[src/rtl/solar_tracker_pkg.sv]
// Shared constants and state encoding for the solar tracker scan logic.
package solar_tracker_pkg;

    localparam int unsigned PW_MIN     = 500;
    localparam int unsigned PW_MAX     = 2500;
    localparam int unsigned PW_STEP    = 100;
    localparam int unsigned SETTLE_CYC = 2000000;
    localparam int unsigned ADC_TMO    = 1000;

    typedef enum logic [2:0] {
        StIdle,
        StMove,
        StSettle,
        StSample,
        StWaitAdc,
        StNext,
        StPark,
        StParkSettle
    } scan_state_e;

endpackage

[src/rtl/settle_timer.sv]
// Down-counter shared by settle and ADC-timeout waits; expire_o is high for the last counted cycle.
module settle_timer (
    input  logic        clk_i,
    input  logic        rst_i,
    input  logic        load_i,
    input  logic [31:0] load_val_i,
    output logic        expire_o
);

    logic [31:0] cnt_q, cnt_d;

    always_comb begin
        cnt_d = cnt_q;
        if (load_i) begin
            cnt_d = load_val_i;
        end else if (cnt_q != 32'd0) begin
            cnt_d = cnt_q - 32'd1;
        end
    end

    always_ff @(posedge clk_i) begin
        if (rst_i) begin
            cnt_q <= '0;
        end else begin
            cnt_q <= cnt_d;
        end
    end

    // A load of N gives exactly N cycles before expiry is seen.
    assign expire_o = (cnt_q == 32'd1);

endmodule

[src/rtl/scan_controller.sv]
// Raster-scans the servo pair over the pulse-width grid, sampling the ADC at each point,
// then parks on the best position reported by the max-register stage.
module scan_controller #(
    parameter int unsigned PW_MIN     = solar_tracker_pkg::PW_MIN,
    parameter int unsigned PW_MAX     = solar_tracker_pkg::PW_MAX,
    parameter int unsigned PW_STEP    = solar_tracker_pkg::PW_STEP,
    parameter int unsigned SETTLE_CYC = solar_tracker_pkg::SETTLE_CYC,
    parameter int unsigned ADC_TMO    = solar_tracker_pkg::ADC_TMO
) (
    input  logic        CLK,
    input  logic        RST,
    input  logic        START,
    input  logic        ADC_VALID,
    input  logic [31:0] pulseWidth_max_H,
    input  logic [31:0] pulseWidth_max_V,
    output logic [31:0] pulseWidth_H,
    output logic [31:0] pulseWidth_V,
    output logic        SAMPLE_REQ,
    output logic        CAPTURE_EN,
    output logic        BUSY,
    output logic        DONE,
    output logic        TIMEOUT
);

    import solar_tracker_pkg::*;

    scan_state_e state_q;
    logic [31:0] scan_h_q, scan_v_q;
    logic [31:0] pw_h_q, pw_v_q;
    logic        sample_req_q, capture_q, busy_q, done_q, timeout_q;

    logic        tmr_load, tmr_expire;
    logic [31:0] tmr_val;
    logic [32:0] h_sum, v_sum;

    // One extra bit so a step past 2^32-1 still compares as out of range.
    assign h_sum = {1'b0, scan_h_q} + 33'(PW_STEP);
    assign v_sum = {1'b0, scan_v_q} + 33'(PW_STEP);

    assign tmr_load = (state_q == StMove) || (state_q == StSample) || (state_q == StPark);
    assign tmr_val  = (state_q == StSample) ? ADC_TMO : SETTLE_CYC;

    settle_timer u_settle_timer (
        .clk_i      (CLK),
        .rst_i      (RST),
        .load_i     (tmr_load),
        .load_val_i (tmr_val),
        .expire_o   (tmr_expire)
    );

    always_ff @(posedge CLK) begin
        if (RST) begin
            state_q      <= StIdle;
            scan_h_q     <= '0;
            scan_v_q     <= '0;
            pw_h_q       <= PW_MIN;
            pw_v_q       <= PW_MIN;
            sample_req_q <= 1'b0;
            capture_q    <= 1'b0;
            busy_q       <= 1'b0;
            done_q       <= 1'b0;
            timeout_q    <= 1'b0;
        end else begin
            sample_req_q <= 1'b0;
            done_q       <= 1'b0;
            unique case (state_q)
                StIdle: begin
                    if (START) begin
                        scan_h_q  <= PW_MIN;
                        scan_v_q  <= PW_MIN;
                        busy_q    <= 1'b1;
                        timeout_q <= 1'b0;
                        state_q   <= StMove;
                    end
                end
                StMove: begin
                    pw_h_q  <= scan_h_q;
                    pw_v_q  <= scan_v_q;
                    state_q <= StSettle;
                end
                StSettle: begin
                    if (tmr_expire) begin
                        sample_req_q <= 1'b1;
                        state_q      <= StSample;
                    end
                end
                StSample: begin
                    capture_q <= 1'b1;
                    state_q   <= StWaitAdc;
                end
                StWaitAdc: begin
                    // A conversion arriving on the final timeout cycle still wins.
                    if (ADC_VALID) begin
                        capture_q <= 1'b0;
                        state_q   <= StNext;
                    end else if (tmr_expire) begin
                        capture_q <= 1'b0;
                        timeout_q <= 1'b1;
                        state_q   <= StNext;
                    end
                end
                StNext: begin
                    if (h_sum > 33'(PW_MAX)) begin
                        scan_h_q <= PW_MIN;
                        if (v_sum > 33'(PW_MAX)) begin
                            state_q <= StPark;
                        end else begin
                            scan_v_q <= v_sum[31:0];
                            state_q  <= StMove;
                        end
                    end else begin
                        scan_h_q <= h_sum[31:0];
                        state_q  <= StMove;
                    end
                end
                StPark: begin
                    pw_h_q  <= pulseWidth_max_H;
                    pw_v_q  <= pulseWidth_max_V;
                    state_q <= StParkSettle;
                end
                StParkSettle: begin
                    if (tmr_expire) begin
                        done_q  <= 1'b1;
                        busy_q  <= 1'b0;
                        state_q <= StIdle;
                    end
                end
                default: state_q <= StIdle;
            endcase
        end
    end

    assign pulseWidth_H = pw_h_q;
    assign pulseWidth_V = pw_v_q;
    assign SAMPLE_REQ   = sample_req_q;
    assign CAPTURE_EN   = capture_q;
    assign BUSY         = busy_q;
    assign DONE         = done_q;
    assign TIMEOUT      = timeout_q;

endmodule

[config.mk]
export PLATFORM = asap7
export DESIGN_NAME = scan_controller
export DESIGN_NICKNAME = d
export VERILOG_FILES = /design/src/rtl/solar_tracker_pkg.sv /design/src/rtl/settle_timer.sv /design/src/rtl/scan_controller.sv
export SDC_FILE = /design/constraint.sdc
export NUM_CORES = 1
export LEC_CHECK = 0
export ABC_AREA = 1
export BUFFER_PORTS_ARGS = -buffer_cell BUFx4_ASAP7_75t_R
export CAP_MARGIN = 20
export CELL_PAD_IN_SITES_DETAIL_PLACEMENT = 0
export CELL_PAD_IN_SITES_GLOBAL_PLACEMENT = 1
export CORE_ASPECT_RATIO = 1.5
export CORE_MARGIN = 1
export CORE_UTILIZATION = 40
export CORNER = TC
export DETAILED_ROUTE_END_ITERATION = 8
export PLACE_DENSITY_LB_ADDON = 0.2
export SKIP_LAST_GASP = 1
export SYNTH_ARGS = -nofsm -noshare
export SYNTH_HDL_FRONTEND = slang
export SYNTH_HIERARCHICAL = 1
export SYNTH_MINIMUM_KEEP_SIZE = 0
export SYNTH_SLANG_ARGS = --single-unit
[constraint.sdc]
# times in ps, capacitances in fF
create_clock -name CLK -period 450 [get_ports CLK]
set_clock_uncertainty 20 [all_clocks]
set_input_delay 90 -clock CLK [delete_from_list [all_inputs] [get_ports CLK]]
set_output_delay 90 -clock CLK [all_outputs]
set_load 10 [all_outputs]
Yosys cells after proc, flatten, opt, wreduce, memory -nomap -nowiden
Cells that the tools add are included.

cells by class
  $add $sub $neg = 3
  order comparisons = 2
  equal/unequal tests = 16
  multiplexer cells = 29
  bitwise logic cells = 2
  reduce and logical (&&, ||, !) cells = 18

operator list
  operator               count
  $pmux 32 s2            4
  $mux 32                6
  $add 32x7->33 const B  2
  $gt 33x12->1 const B   2
  $eq 32x1->1 const B    1
  $reduce_bool 32->1     1
  $sub 32x1->32 const B  1
  $pmux 3 s8             1
  $mux 21                1
  $mux 3                 7
  $ne 2x2->1 const B     7
  $eq 3x3->1 const B     4
  $reduce_and 4->1       3
  $reduce_bool 2->1      6
  $mux 1                 7
  $eq 3x2->1 const B     2
  $pmux 1 s2             3
  $reduce_and 2->1       2
  $reduce_or 2->1        2
  $eq 3x1->1 const B     1
  $logic_not 3->1        1
  $ne 3x3->1 const B     1
  $reduce_and 3->1       1
  $logic_or 1x1->1       2
  $not 1->1              2

word-level totals
  register bits = 168
  input port bits = 68
  output and inout bits = 69
  word-level logic and storage cells = 81

Depth between registers and ports, before layout
Gate-level depths: netlist of run 1.

  word-level depth = 5
  gate-level depth with buffers = 16
  gate-level depth less buffers = 15

Modules after synthesis
The synthesis of run 1 kept the hierarchy.

by module, submodules not included
  module           instances  cells each  area each (µm²)  seq. area each (µm²)
  scan_controller  1          802         94.172           32.659
  settle_timer     1          321         38.083           9.331

Worst setup path after synthesis of run 1
No wires, ideal clock.

  path kind = register -> register
  start = register scan_v_q[5]
  end = register scan_v_q[13]
  library setup time = 20.2 ps
  arrival = 408.5 ps
  data required time = 409.8 ps
  setup slack = 1.3 ps
  stages on the path, launching flop included = 13
  buffers on the path = 1
  period minus slack after synthesis = 448.7 ps
  path through = DFFHQNx1 -> NAND2x1 -> AOI21x1 -> INVx4 -> NAND2x2 -> NOR2x2 -> XOR2x2 -> NOR3x1 -> NOR2x1 -> NOR3x2 -> AOI21x1 -> BUFx6f -> AND3x2

between the ends
  word-level cells in the longest chain between the ends = 4
  elaborated cells between the ends (all ways) = 7
  those cells by class = add/sub (1); order compare (1); eq/ne (1); mux (3); reduce/logical (1)

RTL lines
  item                                                       line                    source
  from (decl)                                                scan_controller.sv:28   logic [31:0] scan_h_q, scan_v_q;
  from (signal assigned)                                     scan_controller.sv:108  scan_v_q <= v_sum[31:0];
  $add 32x7->33 *                                            scan_controller.sv:38   assign v_sum = {1'b0, scan_v_q} + 33'(PW_STEP);
  $gt 33x12->1 or $mux 32 (tied branches)                    scan_controller.sv:105  if (v_sum > 33'(PW_MAX)) begin
  $ne 2x2->1 (no line) or $mux 32 (tied branches)            n/a
  $reduce_and 4->1 (no line) or $pmux 32 s2 (tied branches)  n/a

Mark *: on every way between the ends. The rest lies on a longest branch, timed or not. The select of a mux whose other input is x is not followed.
A chain may end at the register's enable or synchronous reset.

Worst setup path after layout of run 1
  start = register scan_v_q[3]
  end = register scan_v_q[7]

The elaborated chain is that of the path after synthesis.

==> results of run 1 <==
## power by group
group          internal, mW  switching, mW
sequential            0.517         0.0688
clock                 0.339          0.176
combinational         0.369          0.619
## routing by layer
metal  vias up  GRT usage (%)  part of all wire, %
M1        3919              -                    -
M2        5095          16.89                   33
M3         318          23.37                   59
M4         115          2.258                  4.1
M5           0          3.259                  4.5
M6           0              0                    0
M7           -              0                    0
## area by class of cell
cell class | count | area share, %
repair buffers | 170 | 10.78
inverters | 166 | 4.674
clock buffers | 28 | 4.564
multi-input cells | 759 | 49.64
well taps | 164 | 3.018
flip-flops and latches | 144 | 26.50
clock inverters | 4 | 0.2392
tie cells | 21 | 0.5797
## stage by stage
step | instance area (sq um) | worst slack (ps) | util [%] | hold WS (ps)
5_1_grt | 158.5 | 3.379 | 48.37 | 27.72
6_report | 158.5 | 20.50 | 48.37 | 28.44
4_1_cts | 158.2 | 20.33 | 48.29 | 28.57
2_1_floorplan | 133.1 | 1.304 | - | 44.29
3_5_place_dp | 150.6 | 18.72 | 45.97 | 49.74
3_3_place_gp | 150.6 | 16.70 | 45.97 | 48.78
## Yosys cell counts (4+ instances only)
library cell	n	area, sq um
NAND3x1	12	1.925
NAND2x1	130	11.37
AO32x1	26	3.033
OA21x2	91	9.287
XOR2x2	23	3.689
NOR2x2	9	1.312
OR3x1	16	1.400
OR2x2	7	0.6124
NOR3x1	14	2.245
NAND2x2	10	1.458
OAI21x1	38	4.432
BUFx6f	4	0.5832
AND2x2	53	4.636
BUFx2	46	3.353
AO221x1	12	1.750
AO21x1	41	3.587
DFFHQNx1	144	41.99
AND3x2	17	1.735
NOR2x1	140	12.25
INVx1	162	7.086
OA211x2	5	0.5832
AND3x1	51	4.461
XNOR2x2	5	0.8019
AOI21x1	42	4.899
## worst paths after layout
kind	start	end	slack (ps)	cells after the start
worst max register to register	scan_v_q[3]	scan_v_q[7]	21	14
worst max-delay path	scan_v_q[3]	scan_v_q[7]	21	14
worst min-delay path	RST	u_settle_timer/cnt_q[11]	28	2
worst min register to register	scan_h_q[6]	scan_h_q[6]	49	1
## sequential cells by signal, summed over array words and instances (netlist names)
register              flops
BUSY                      1
CAPTURE_EN                1
DONE                      1
SAMPLE_REQ                1
TIMEOUT                   1
pulseWidth_H             32
pulseWidth_V             32
scan_h_q                 10
scan_v_q                 30
state_q                   3
u_settle_timer/cnt_q     32
## layout by cell type (no fill, tap or decap), types with 5 or more instances in the layout
cell type	count
AOI21x1	42
AO221x1	12
NAND2x2	10
NAND3x1	12
OAI21x1	38
NOR3x1	14
XOR2x2	23
AND2x2	53
BUFx3	30
NOR2x2	9
BUFx16f	16
NOR2x1	140
OA211x2	5
TIELOx1	20
AND3x1	51
AO32x1	26
NAND2x1	130
AND3x2	17
XNOR2x2	5
OR3x1	16
DFFHQNx1	144
BUFx4	136
AO21x1	41
OA21x2	91
INVx1	160
OR2x2	7
## cell families (layout without fill, tap and decap cells)
logic type	count (synthesis)	in the layout	share of synthesized area, %
and+or+nand+nor	470	470	34.49
AOI/OAI and AO/OA	260	260	21.45
buffers and inverters	218	368	8.709
DFF	144	144	31.75
xor gates and xnor gates	29	29	3.528
other	2	21	0.06614
==> key figures, run 1 <==
CTS
  – Clock Sinks: 144
  – CTS Hold Buffers Added: 0
  – Clk buf depth: 2
  – Clk root buf: BUFx8
  – Worst-Skew Late Latency: 82 ps
  – Number of buffers created by CTS: 17
  – H-tree depth: 4
  – CTS tree: done
  – Post_cts resized: 0
  – Clock transition at path regs: 13 ps
  – Post-CTS setup repair buffer count: 0

Worst setup path
  – Max FO, Critical Path: 5
  – Critical-path top delay cell: DFFHQNx1
  – Worst Path Buf+Inv: 3
  – CP Data Required Time: 496 ps
  – Critical path's most frequent cell: NOR2x1
  – Delay-heaviest family, CP: simple AND/OR/NAND/NOR gates
  – CP max stage delay: 62 ps
  – Kind of end point of the critical path: flip-flop
  – Worst setup SP type: flip-flop
  – CP arrival: 475 ps
  – Setup Crit Path Kind: flip-flop to flip-flop
  – Crit-path cells: BUFx3 -> NOR3x1 -> OAI21x1 -> NOR2x1 -> XOR2x2 -> NAND2x1 -> NOR2x1 -> NAND3x2 -> NOR3x2 -> BUFx3 -> NAND2x2 -> BUFx6f -> OAI21x1 -> NOR2x1

Yosys
  – Cells after Synth: 1123
  – Async SR Flop Fraction: 0%
  – Main synth FF type: DFFHQNx1
  – Flops & latches, synth: 144
  – Register area share after synthesis: 31.75%
  – Yosys warns: 33
  – Yosys cell types: 41
  – Mean post-synth cell area: 0.1178 sq um
  – Post-Syn Area: 132.3 sq um

Timing
  – Final setup fails: 0
  – Unrepaired setup endpoints after global routing: false
  – TNS Setup: 0 ps
  – Slew @ Worst Pin: 154.9 ps
  – Max-slew violation count: 0
  – Fmax: 2.328 GHz
  – Crit path time final: 429.5 ps
  – Final hold vios: 0
  – Final period utilization: 95.44%
  – Relative slew slack: 51.60%

Flow run
  – Maxcap violations: 0

Die
  – Die Span Y: 24.27 um
  – Die area: 408.8 sq um
  – Top-Level Pins: 137
  – Die Wd: 16.85 um
  – Initial Util: 40.37%
  – Cell Rows: 82
  – Core ar.: 327.6 sq um

GRT
  – Total GRT Usage: 9.594%
  – Congestion Overflow GR: 0
  – Vias in the first global route: 9172
  – First-pass GRT wire length: 4864 um
  – Maximum number of pins on one net before global-route repair: 50

Layout
  – ANT cells: 0
  – Multi-input gate area: 78.66 sq um
  – Share of cells above drive strength 1: 33.75%
  – FF/Latch Area: 41.99 sq um
  – Final #Nets: 1347
  – P&R area growth vs syn: 19.81%
  – Fin cells: 1456
  – Fillers: 1818

Placed design
  – Placed cells: 1421
  – Input/output buffers: 136
  – Placer Congestion: 0.5844
  – Post-DP HPWL: 2481 um

Route
  – M2 WL: 1040 um
  – Drt drc: 0
  – Wire length on M4: 129 um
  – 1st-iter DRT viols: 189
  – Routed Antenna Nets: 0
  – Vias per cell: 6.488
  – Via count: 9447
  – Wire per inst: 2.172 um
  – TritonRoute pass-1 iters: 3
  – Final wirelength: 3162 um
  – WL M3: 1850 um

Outcome
  – Status: finished clean

Hold path
  – Hold Crit Class: input port to flip-flop

Pwr
  – IR drop worst, VDD: 0.004696 V
  – Leakage Power: 153.6 nW
  – Pwr Total: 2.089 mW
  – P per Cell Area: 13190 nW/um^2
Power figures use the tool's default switching activity.
==> inputs of run 2 (changes only) <==
--- a/config.mk
+++ b/config.mk
@@ -11,11 +11,10 @@
 export CELL_PAD_IN_SITES_DETAIL_PLACEMENT = 0
 export CELL_PAD_IN_SITES_GLOBAL_PLACEMENT = 1
 export CORE_ASPECT_RATIO = 1.5
-export CORE_MARGIN = 1
 export CORE_UTILIZATION = 40
 export CORNER = TC
 export DETAILED_ROUTE_END_ITERATION = 8
-export PLACE_DENSITY_LB_ADDON = 0.2
+export PLACE_DENSITY_LB_ADDON = 0.12
 export SKIP_LAST_GASP = 1
 export SYNTH_ARGS = -nofsm -noshare
 export SYNTH_HDL_FRONTEND = slang
==> key figures, run 2 (synthesis results as in run 1) <==
CTS
  – Clock transition at path regs: 13 ps (about the same)
  – Clk root buf: BUFx8
  – CTS Hold Buffers Added: 0 (unchanged)
  – Post-CTS setup repair buffer count: 0 (unchanged)
  – H-tree depth: 4 (unchanged)
  – Number of buffers created by CTS: 17 (unchanged)
  – Worst-Skew Late Latency: 80 ps (-2 ps)
  – Post_cts resized: 0 (unchanged)
  – Clock Sinks: 144 (unchanged)
  – Clk buf depth: 2 (unchanged)
  – CTS tree: done

Timing
  – Fmax: 2.283 GHz (-2.0%)
  – Worst hold margin: 27.76 ps (-0.6860 ps)
  – Slew @ Worst Pin: 158.4 ps (+3.518 ps)
  – Final setup fails: 0 (unchanged)
  – Crit path time final: 438.0 ps (+8.553 ps)
  – Max-slew violation count: 0 (unchanged)
  – Relative slew slack: 50.50% (-1.1 points)
  – Slack of the critical path: 11.95 ps (-8.553 ps)
  – Final hold vios: 0 (unchanged)
  – Final period utilization: 97.34% (+1.9 points)

Layout
  – Final #Nets: 1345 (-0.15%)
  – Fillers: 1810 (-0.44%)
  – Final core occ: 48.36% (about the same)
  – P&R area growth vs syn: 19.79% (about the same)
  – Most common cell after layout, fill and taps aside: INVx1
  – Share of cells above drive strength 1: 33.54% (-0.21 points)
  – Most frequent cells in the layout: INVx1, DFFHQNx1, NOR2x1
  – Multi-input gate area: 78.66 sq um (unchanged)
  – FF/Latch Area: 41.99 sq um (unchanged)
  – ANT cells: 0 (unchanged)

Die
  – Initial Util: 40.37% (unchanged)
  – Die Span Y: 24.27 um (unchanged)
  – Top-Level Pins: 137 (unchanged)
  – Die Wd: 16.85 um (unchanged)
  – Core ar.: 327.6 sq um (unchanged)
  – Cell Rows: 82 (unchanged)
  – Die area: 408.8 sq um (unchanged)

Pwr
  – Internal power: 1.226 mW (about the same)
  – NetSw: 0.8722 mW (+0.93%)
  – Part of the power in registers: 27.9% (about the same)
  – Comb power frac: 47.1% (-0.2 points)
  – IR drop worst, VDD: 0.004563 V (-2.8%)
  – Clock power share: 25.0% (+0.3 points)
  – P per Cell Area: 13250 nW/um^2 (+0.46%)
  – Leakage Power: 153.7 nW (about the same)
  – Switching Share: 41.56% (+0.20 points)

Worst setup path
  – Crit-path cells: BUFx3 -> NOR3x1 -> OAI21x1 -> BUFx3 -> OAI21x1 -> NAND2x1 -> NAND2x1 -> NOR3x1 -> NOR2x1 -> NOR3x2 -> AOI21x1 -> BUFx6f -> AND3x2
  – Delay-heaviest family, CP: simple AND/OR/NAND/NOR gates
  – FF-to-FF End: scan_v_q[27]
  – Worst setup SP type: flip-flop
  – R2R setup slack: 12 ps (-9 ps)
  – Setup Crit Path Kind: flip-flop to flip-flop
  – WP depth: 13 (-1)
  – Kind of end point of the critical path: flip-flop
  – Reg2reg start: scan_v_q[3]
  – CP Data Required Time: 494 ps (about the same)
  – CP arrival: 482 ps (+7 ps)
  – Max FO, Critical Path: 25 (+20)
  – R2R cell count: 13 (-1)
  – CP max stage delay: 61 ps (about the same)
  – Critical-path top delay cell: DFFHQNx1
  – Worst Path Buf+Inv: 3 (unchanged)

Route
  – 1st-iter DRT viols: 137 (-28%)
  – Wire per inst: 2.176 um (+0.21%)
  – Drt drc: 0 (unchanged)
  – Vias per cell: 6.432 (-0.87%)
  – Via count: 9339 (-1.1%)
  – TritonRoute pass-1 iters: 4 (+1)
  – Routed Antenna Nets: 0 (unchanged)
  – Final wirelength: 3160 um (about the same)

GRT
  – Vias in the first global route: 9157 (-0.16%)
  – Congestion Overflow GR: 0 (unchanged)
  – Maximum number of pins on one net before global-route repair: 50 (unchanged)
  – First-pass GRT wire length: 4838 um (-0.53%)
  – Total GRT Usage: 9.592% (about the same)

Placed design
  – Input/output buffers: 136 (unchanged)
  – Placer Congestion: 0.5598 (-4.2%)
  – Post-DP HPWL: 2454 um (-1.1%)
  – Setup WS pre-CTS: 16.59 ps (-2.134 ps)

Outcome
  – Status: finished clean

Hold path
  – Hold Path End: BUSY
  – Hold Crit Class: input port to flip-flop
  – Hold Startpoint: RST
  – WHS Path Cells: 2 (unchanged)

Flow run
  – Maxcap violations: 0 (unchanged)
## run 2: cell types whose count changed in the layout (fill, tap and decap cells not counted)
cell,before,now
BUFx4f,3,1
INVx6,0,2
BUFx3,30,27
BUFx10,2,1
INVx3,1,3
BUFx24,2,3
BUFx6f,4,5
BUFx2,4,0
## run 2: how the worst max path moves through the flow
stage | start | endpoint | slack, ps
after floorplan | scan_v_q[5] | scan_v_q[13] | 1
after global placement | scan_v_q[5] | scan_v_q[20] | 22
after detailed placement | scan_v_q[3] | scan_v_q[19] | 17
after CTS | scan_v_q[3] | scan_v_q[12] | 19
after global routing | scan_v_q[3] | scan_v_q[27] | -0.4
final | scan_v_q[3] | scan_v_q[27] | 12
## run 2: layout make-up
| type | count | area share [%] |
|---|---|---|
| clock inverters | 8 | 0.4786 |
| tie cells | 21 | 0.5798 |
| flip-flops and latches | 144 | 26.50 |
| clock buffers | 22 | 4.381 |
| multi-input cells | 759 | 49.65 |
| inverters | 166 | 4.675 |
| well taps | 164 | 3.019 |
| repair buffers | 168 | 10.71 |
## run 2: through the flow
step	area, sq um	total power, mW	instances	setup TNS [ps]
after floorplan	133.1	1.437	1142	0
after global placement	150.3	1.587	1417	0
after detailed placement	150.3	1.588	1417	0
after CTS	158.0	2.111	1447	0
after global routing	158.4	2.170	1452	-0.4068
final	158.4	2.099	1452	0
## run 2: power groups by stage
stage | Sequential [mW] | Clock (mW) | Combinational (mW)
floorplan | 0.590 | 0 | 0.847
global placement | 0.598 | 0 | 0.989
detailed placement | 0.597 | 0 | 0.990
CTS | 0.587 | 0.531 | 0.993
global route | 0.591 | 0.543 | 1.04
finish | 0.586 | 0.525 | 0.988
## run 2: layer usage
metal / global-route usage (%) / up-vias / wire [um]
M5: 3.455 / 0 / 132
M6: 0 / 0 / 0
M1: - / 3914 / -
M4: 2.181 / 109 / 132
M3: 23.15 / 280 / 1843
M7: 0 / - / 0
M2: 17.04 / 5036 / 1050
